**config.mk**
```make
export PLATFORM = ihp-sg13g2
export DESIGN_NAME = lp_serializer_scheduler
export DESIGN_NICKNAME = d
export VERILOG_FILES = /design/src/rtl/lp_serializer_scheduler.sv
export SDC_FILE = /design/constraint.sdc
export NUM_CORES = 1
export LEC_CHECK = 0
export BUFFER_PORTS_ARGS = -buffer_cell sg13g2_buf_2
export CELL_PAD_IN_SITES_DETAIL_PLACEMENT = 1
export CELL_PAD_IN_SITES_GLOBAL_PLACEMENT = 1
export CORE_MARGIN = 20
export CORE_UTILIZATION = 25
export CTS_BUF_LIST = sg13g2_buf_16
export CTS_CLUSTER_DIAMETER = 60
export CTS_CLUSTER_SIZE = 5
export DETAILED_ROUTE_END_ITERATION = 8
export GPL_TIMING_DRIVEN = 0
export PLACE_DENSITY_LB_ADDON = 0.1
export SLEW_MARGIN = 20
export SYNTH_ARGS = -nofsm -noshare
export SYNTH_HDL_FRONTEND = slang
export SYNTH_SLANG_ARGS = --single-unit
```
**constraint.sdc**
```tcl
create_clock -name CLK -period 1.4 [get_ports CLK]
set_input_delay 0.07 -clock CLK [delete_from_list [all_inputs] [get_ports CLK]]
set_output_delay 0.07 -clock CLK [all_outputs]
set_load 0.05 [all_outputs]
```
**src/rtl/lp_serializer_scheduler.sv**
```systemverilog
// Round-robin scheduler that shares one tree serializer between NUM_REQ requesters.
// Each granted word is held on PAR_IN for HOLD_CYCLES, followed by GAP_CYCLES of IDLE_WORD.
module lp_serializer_scheduler #(
    parameter int               NUM_REQ     = 4,
    parameter int               WIDTH       = 16,
    parameter int               HOLD_CYCLES = 16,
    parameter int               GAP_CYCLES  = 2,
    parameter logic [WIDTH-1:0] IDLE_WORD   = '0,
    localparam int              ID_W        = $clog2(NUM_REQ)
) (
    input  logic                     CLK,
    input  logic                     RESET,
    input  logic [NUM_REQ-1:0]       REQ_VALID,
    input  logic [NUM_REQ*WIDTH-1:0] REQ_DATA,
    output logic [NUM_REQ-1:0]       REQ_READY,
    output logic [WIDTH-1:0]         PAR_IN,
    output logic [ID_W-1:0]          GRANT_ID,
    output logic                     WORD_START,
    output logic                     BUSY
);

    localparam int MAX_CNT = (HOLD_CYCLES > GAP_CYCLES) ? HOLD_CYCLES : GAP_CYCLES;
    localparam int CNT_W   = (MAX_CNT > 1) ? $clog2(MAX_CNT) : 1;

    typedef enum logic [1:0] {ST_IDLE, ST_HOLD, ST_GAP} state_t;

    state_t                         state;
    logic [CNT_W-1:0]               cnt;
    logic [ID_W-1:0]                last;
    logic [NUM_REQ-1:0][WIDTH-1:0]  req_word;
    logic                           gnt_any;
    logic [ID_W-1:0]                gnt_idx;
    logic [ID_W-1:0]                cand;

    genvar i;
    generate
        for (i = 0; i < NUM_REQ; i++) begin : g_unpack
            assign req_word[i] = REQ_DATA[i*WIDTH +: WIDTH];
        end
    endgenerate

    // Search starts one past the last grant, so the most recent winner has lowest priority.
    always_comb begin
        gnt_any = 1'b0;
        gnt_idx = '0;
        cand    = '0;
        for (int k = 1; k <= NUM_REQ; k++) begin
            cand = ID_W'((int'(last) + k) % NUM_REQ);
            if (!gnt_any && REQ_VALID[cand]) begin
                gnt_any = 1'b1;
                gnt_idx = cand;
            end
        end
    end

    always_comb begin
        REQ_READY = '0;
        if (!RESET && state == ST_IDLE && gnt_any)
            REQ_READY[gnt_idx] = 1'b1;
    end

    always_ff @(posedge CLK) begin
        if (RESET) begin
            state      <= ST_IDLE;
            cnt        <= '0;
            last       <= ID_W'(NUM_REQ - 1);
            PAR_IN     <= IDLE_WORD;
            GRANT_ID   <= '0;
            WORD_START <= 1'b0;
            BUSY       <= 1'b0;
        end else begin
            WORD_START <= 1'b0;
            case (state)
                ST_IDLE: begin
                    if (gnt_any) begin
                        PAR_IN     <= req_word[gnt_idx];
                        GRANT_ID   <= gnt_idx;
                        last       <= gnt_idx;
                        WORD_START <= 1'b1;
                        BUSY       <= 1'b1;
                        cnt        <= CNT_W'(HOLD_CYCLES - 1);
                        state      <= ST_HOLD;
                    end
                end
                ST_HOLD: begin
                    if (cnt != '0) begin
                        cnt <= cnt - CNT_W'(1);
                    end else begin
                        PAR_IN <= IDLE_WORD;
                        if (GAP_CYCLES > 0) begin
                            cnt   <= CNT_W'(GAP_CYCLES - 1);
                            state <= ST_GAP;
                        end else begin
                            BUSY  <= 1'b0;
                            state <= ST_IDLE;
                        end
                    end
                end
                ST_GAP: begin
                    if (cnt != '0) begin
                        cnt <= cnt - CNT_W'(1);
                    end else begin
                        BUSY  <= 1'b0;
                        state <= ST_IDLE;
                    end
                end
                default: state <= ST_IDLE;
            endcase
        end
    end

endmodule

```
======== Word level (Yosys, flattened, before mapping) ========
Cells that the tools add are included.
operators by class
  divide/modulo/power cells ............... 0
  $lt $le $gt $ge ......................... 6
  eq/ne operators ......................... 6
  shift-type cells ........................ 0
  reduce and logical (&&, ||, !) cells .... 21
  add/sub/neg operators ................... 5
  mux-type cells .......................... 36
  multipliers ............................. 0
  bitwise operators ....................... 1
operators with widths
  operator             count
  $mux 16              3
  $bmux 16 s2          1
  $pmux 16 s2          1
  $mux 4               4
  $lt 2x3->1 const B   5
  $mux 2               7
  $mux 1               12
  $pmux 4 s3           1
  $reduce_and 3->1     4
  $bmux 1 s2           4
  $ne 2x2->1 const B   4
  $logic_and 1x1->1    6
  $pmux 2 s3           1
  $add 2x1->2 const B  2
  $add 2x2->2 const B  2
  $logic_not 1->1      4
  $reduce_bool 2->1    2
  $reduce_bool 4->1    1
  $sub 4x1->4 const B  1
  $reduce_bool 3->1    1
  $demux 1 s2          1
  $eq 2x1->1 const B   1
  $eq 2x2->1 const B   1
  $ge 2x1->1 const B   1
  5 further kinds      5
storage, ports and cells
  bits in latches ......................... 0
  ROM bits ................................ 0
  logic and storage cells ................. 82
  memories ................................ 0
  output and inout port bits .............. 24
  RAM bits ................................ 0
  register bits ........................... 28

======== Longest topological paths before layout ========
Gate-level depths: netlist (run 1).
  depth after elaboration ................. 18
  mapped depth ............................ 9

======== Worst setup path before layout (run 1) ========
Ideal clock, no wire load.
  path type ............................... register -> output
  from .................................... register state[0]
  to ...................................... output port REQ_READY[2]
  arrival time ............................ 1.136 ns
  path slack .............................. 0.194 ns
  stages on the path, launching flop included .. 9
  cell sequence ........................... dfrbpq_1 buf_4 nor2_2 nand2b_2 nor2_2 nor2b_2 buf_8 buf_8 nor2b_1
on the way
  cells in the longest elaborated chain, start to end .. 4
RTL lines
  what                            line  source
  start: declaration              27    state_t state;
  start signal: assignment        64    state <= ST_IDLE;
  start signal: assignment        82    state <= ST_HOLD;
  start signal: assignment        92    state <= ST_GAP;
  $logic_not 2->1                 58    if (!RESET && state == ST_IDLE && gnt_any)
  $logic_and 1x1->1 (2 in a row)  58
  $mux 4                          58
  end: declaration                15    output logic [NUM_REQ-1:0] REQ_READY,
Every way passes these cells.

======== Final worst setup path (run 1) ========
Ends and elaborated chain as after synthesis.

==> flow_summary.toml, run 1 <==
[timing]
fin_tns_setup_ns = 0
finalClockSkew_ns = 0.0008367
period_share = 0.9438
slew_headroom = 0.9203
fin_ws_ns = 0.07866
drv_slew = 0
hold_viol_final = 0
fmax_ghz = 0.7568
period_needed_ns = 1.321
setup_viol = 0
tightest_slew_ns = 0.1999
drv_fanout = 0

[grt]
antenna_found_initial = 0
first_global_vias = 2030
grt_pass1_wl_um = 14110
grt-ovfl-total = 0
grt.total_usage = 0.05377
grt_max_degree = 9

[worst_setup_path]
worstRegToRegCells = 8
critPathLaunchType = "register"
r2r_setup_slack_ns = 0.10
worst_ep_arrival_time_ns = 1.25
endpoint = "REQ_READY[2]"
worstSetupEndpointType = "primary output"
reg2reg_from = "cnt[0]"
r2r_end = "PAR_IN[4]"
critical_path_peak_fanout = 8
critical_path_class = "reg -> out"
crit_required_ns = 1.33
critPathLaunch = "state[0]"

[route]
firstDrtPassIters = 4
wirelength_um = 9546
drtIter0Drc = 55
final_antenna_net_count = 0
routed_via_density = 5.046
drt-wirelength-per-cell_um = 27.27
via_count = 1766
route.detailed.drc = 0

[cts]
cts_made_buffers = 5
clockBufferDepth = 2
clock_latency_ns = 0.14
ctsRootBufferMaster = "buf_16"
ctsHoldBuffers = 0
cts_sinks = 28
clkTransAtPathRegs_ns = 0.02
h-tree-depth = 2
cts_tree = "built"

[logic_synthesis]
synth.area.top_cells = "dfrbpq_1, mux2_1, nand2_1"
yosysMostFrequentCell = "nand2_1"
syn_area_mm2 = 0.003320
synth_flop_cell = "dfrbpq_1"
ys_seq_area_frac = 0.4132
synthTopCellsByCount = "nand2_1, mux2_1, dfrbpq_1"
ys_ff_latch = 28
yosysWarnings = 1
syn_inst = 196
yosys.area.top_type = "dfrbpq_1"
netlist-cell-type-count = 28
netlist.area_leader.share = 0.4132
avgSynthCellArea_um2 = 16.94

[die]
die_h_um = 155.2
coreArea_mm2 = 0.01258
die_area_mm2 = 0.02410
rows = 29
tap_cells = 0
initial_utilization = 0.2640
io_pins = 94
die_w_um = 155.2

[layout]
final_nets = 422
antennaDiodeCount = 0
syn2layout_area_growth_pct = 53.39
final_area_mm2 = 0.005093
layout-drive-gt1-share = 0.3657
fill_cells = 921

[worst_hold_path]
hold_path_class = "in -> reg"
min_from = "RESET"

[job]
maxCapViolCount = 0

[pwr]
p_leak_nw = 474.0
power.density_mw_per_mm2 = 589.1
comb_power_share = 0.317
seqPwrFrac = 0.431
finalPower_mw = 3.000
clkPwrFrac = 0.252
p_sw_frac = 0.2518
ir_worst_vdd_mv = 6.377
switching_power_mw = 0.7554
p_int_mw = 2.244

[placement]
dp_hpwl_um = 7651
post-place-ws_ns = -0.4827
dpl_cell_area_mm2 = 0.004447
place_congestion = 0.5809
portBuffers = 93

[run_status]
status = "complete, no violations"
stage by stage:
stage                     cells  utilization  hold WS [ns]
after floorplan             223            -        0.1312
after global placement      316       0.3467        0.2606
after detailed placement    328       0.3536        0.2575
after CTS                   346       0.3920       0.09920
after global routing        350       0.4050        0.1102
final                       350       0.4050        0.1130
per-layer routing:
| layer | vias up | routed length (um) | global-route usage |
|---|---|---|---|
| Metal5 | - | 0 | 0 |
| Metal4 | 0 | 11 | 0 |
| Metal3 | 6 | 4275 | 0.08657 |
| Metal2 | 769 | 5260 | 0.1342 |
| Metal1 | 991 | - | - |
state kept, by name (all words and copies together) (netlist names):
register / cells
state: 2
cnt: 4
GRANT_ID: 2
BUSY: 1
PAR_IN: 16
last: 2
WORD_START: 1
power groups by stage:
stage | clock [mW] | sequential, mW | combinational [mW]
after global routing | 0.803 | 1.30 | 1.02
after CTS | 0.774 | 1.29 | 0.894
after detailed placement | 0 | 1.30 | 0.813
after floorplan | 0 | 1.44 | 0.404
final | 0.756 | 1.29 | 0.951
after global placement | 0 | 1.30 | 0.790
critical path, stage by stage (launching register included):
cell and delay [ns]:
dfrbpq_1 0.17, buf_4 0.08, buf_8 0.08, nor2_2 0.06, nand2b_2 0.08, nor2_2 0.07, nor2b_2 0.14, buf_8 0.09
buf_8 0.07, buf_8 0.08, nor2b_2 0.11, buf_8 0.09
worst min-delay path by stage:
stage | endpoint | slack (ns) | depth (start not counted)
2_1_floorplan | WORD_START | 0.13 | 1
4_1_cts | WORD_START | 0.1 | 2
5_1_grt | WORD_START | 0.11 | 2
3_3_place_gp | WORD_START | 0.26 | 2
3_5_place_dp | WORD_START | 0.26 | 2
6_report | WORD_START | 0.11 | 2
cells by family (layout without fill, tap and decap cells):
logic type	count (synthesis)	count (layout)	synth area share
flops	28	28	0.4132
mux	33	33	0.1804
buf+inv	14	141	0.07433
xor+xnor	1	1	0.004372
other cells	1	28	0.002186
compound gates	38	38	0.1184
simple gates	81	81	0.2071
layout by cell type, fill, tap and decap left out, drive strengths merged, types with 3 or more instances in the layout:
cell type  synthesis  layout
buf               12     139
nand2             39      39
mux2              33      33
tiehi              1      28
dfrbpq            28      28
a22oi             18      18
nor2              12      12
a21oi             11      11
nor2b              8       8
o21ai              5       5
nor3               5       5
nand2b             5       5
and2               5       5
a21o               3       3
cell type report:
class | instances | area (um^2) | area share
multi-input combinational | 153 | 1707 | 0.3352
inverter | 2 | 10.89 | 0.002138
sequential | 28 | 1374 | 0.2697
tie | 28 | 203.2 | 0.03990
timing repair buffer | 124 | 1343 | 0.2636
clock buffer | 5 | 226.8 | 0.04453
buffer | 10 | 228.6 | 0.04489
repair_timing:
item                                    CTS  global route
setup buffers                            14             7
resized for setup                        34            13
endpoints found under the setup margin   22            22
pin swaps                                 3             6
endpoints found under the hold margin     0             0
No activity file was read; power rests on OpenSTA's default activity.
==> run 2, diff against run 1 <==
==> constraint.sdc (replaced) <==
create_clock -name CLK -period 1.4 [get_ports CLK]
set_input_delay 0 -clock CLK [delete_from_list [all_inputs] [get_ports CLK]]
set_output_delay 0 -clock CLK [all_outputs]
set_load 0.05 [all_outputs]
==> flow_summary.toml, run 2 (synthesized netlist as in run 1, its figures left out) <==
[run_status]
status = "complete, no violations"

[layout]
final_nets = 414
final_area_mm2 = 0.005008
post-route-util = 0.3982
layout_common_cells = "buf_2, nand2_1, mux2_1, tiehi, dfrbpq_1"
syn2layout_area_growth_pct = 50.82
final_common_cell = "buf_2"
layout-drive-gt1-share = 0.3772
antennaDiodeCount = 0
largest_reg_flops = 16
largest_registers = "PAR_IN: 16 flops, cnt: 4 flops"
fill_cells = 916
regMostFlops = "PAR_IN"

[pwr]
ir_worst_vdd_mv = 6.020
seqPwrFrac = 0.435
p_leak_nw = 480.6
switching_power_mw = 0.7456
p_sw_frac = 0.2510
comb_power_share = 0.311
p_int_mw = 2.224
power.density_mw_per_mm2 = 593.1
clkPwrFrac = 0.254

[timing]
fin_ws_ns = 0.06572
holdWs_ns = 0.08951
hold_viol_final = 0
fmax_ghz = 0.7495
setup_viol = 0
period_needed_ns = 1.334
period_share = 0.9531
drv_fanout = 0
drv_slew = 0
fin_tns_setup_ns = 0
finalClockSkew_ns = 0.0006565
slew_headroom = 0.9257
tightest_slew_ns = 0.1862

[cts]
ctsRootBufferMaster = "buf_16"
h-tree-depth = 2
cts_tree = "built"
clockBufferDepth = 2
cts_made_buffers = 5
clock_latency_ns = 0.13
cts_sinks = 28
clkTransAtPathRegs_ns = 0.02

[placement]
dpl_cell_area_mm2 = 0.004447
place_congestion = 0.5809
portBuffers = 93
dp_hpwl_um = 7651
post-place-ws_ns = -0.4127

[die]
initial_utilization = 0.2640
coreArea_mm2 = 0.01258
io_pins = 94
rows = 29
tap_cells = 0
die_w_um = 155.2
die_h_um = 155.2
die_area_mm2 = 0.02410

[worst_setup_path]
critical_path_class = "reg -> out"
critical_path_peak_fanout = 8
critPathLaunchType = "register"
r2r_setup_slack_ns = 0.12
worstSetupEndpointType = "primary output"
crit_required_ns = 1.40
worst_ep_arrival_time_ns = 1.33

[grt]
grt_max_degree = 9
first_global_vias = 2009
antenna_found_initial = 0
grt_pass1_wl_um = 13900
grt-ovfl-total = 0
grt.total_usage = 0.05294

[route]
metal4WireLength_um = 12
routed_via_density = 5.096
firstDrtPassIters = 3
drt-wirelength-per-cell_um = 27.50
metal2Wirelength_um = 5146
wirelength_um = 9406
route.detailed.drc = 0
drtIter0Drc = 54
via_count = 1743
final_antenna_net_count = 0
dr_wl_metal3_um = 4247

[worst_hold_path]
hold_path_class = "in -> reg"

[job]
maxCapViolCount = 0
-- run 2: cell count changes in the layout (fill, tap and decap cells not counted), sizes merged --
cell,previous run,this run
buf,139,131
-- run 2: cell type report --
type	count	area, um^2	area share
Buffer	12	235.9	0.04710
Multi-Input combinational cell	153	1702	0.3399
Timing Repair Buffer	114	1256	0.2507
Tie cell	28	203.2	0.04058
Clock buffer	5	226.8	0.04529
Inverter	2	10.89	0.002174
Sequential cell	28	1374	0.2743
-- run 2: what timing repair did --
item / CTS / global route
gates cloned: 0 / 0
endpoints found under the setup margin: 22 / 19
hold endpoints to repair: 0 / 0
pin swaps: 2 / 6
gates resized for setup: 29 / 12
hold buffers: 0 / 0
setup buffers: 5 / 4
-- run 2: power groups by stage --
stage / clock (mW) / sequential (mW) / combinational [mW]
after floorplan: 0 / 1.44 / 0.404
after global placement: 0 / 1.30 / 0.790
after detailed placement: 0 / 1.30 / 0.813
after CTS: 0.774 / 1.29 / 0.876
after global routing: 0.804 / 1.30 / 0.994
final: 0.755 / 1.29 / 0.923
-- run 2: metal layers --
metal,part of all wire,GRT usage
Metal2,0.55,0.1303
Metal3,0.45,0.08657
Metal4,0.0013,0
Metal5,0,0
-- run 2: critical path, stage by stage (launching register included) --
cell	delay, ns
dfrbpq_1	0.17
buf_4	0.08
buf_8	0.08
nor2_2	0.07
nand2b_2	0.08
nor2_2	0.09
nor2b_2	0.13
buf_8	0.09
buf_16	0.07
buf_8	0.07
buf_8	0.08
nor2b_2	0.11
buf_8	0.09
-- run 2: through the flow --
step	power (mW)	std cells
finish	2.970	342
global route	3.102	342
CTS	2.944	338
detailed placement	2.114	328
global placement	2.087	316
floorplan	1.847	223
-- run 2: path summary, 6_finish.rpt --
kind,end,startpoint,cells past startpoint
max,REQ_READY[2],state[0],12
min,last[1],RESET,3
max reg2reg,PAR_IN[4],state[0],12
min reg2reg,GRANT_ID[1],GRANT_ID[1],2
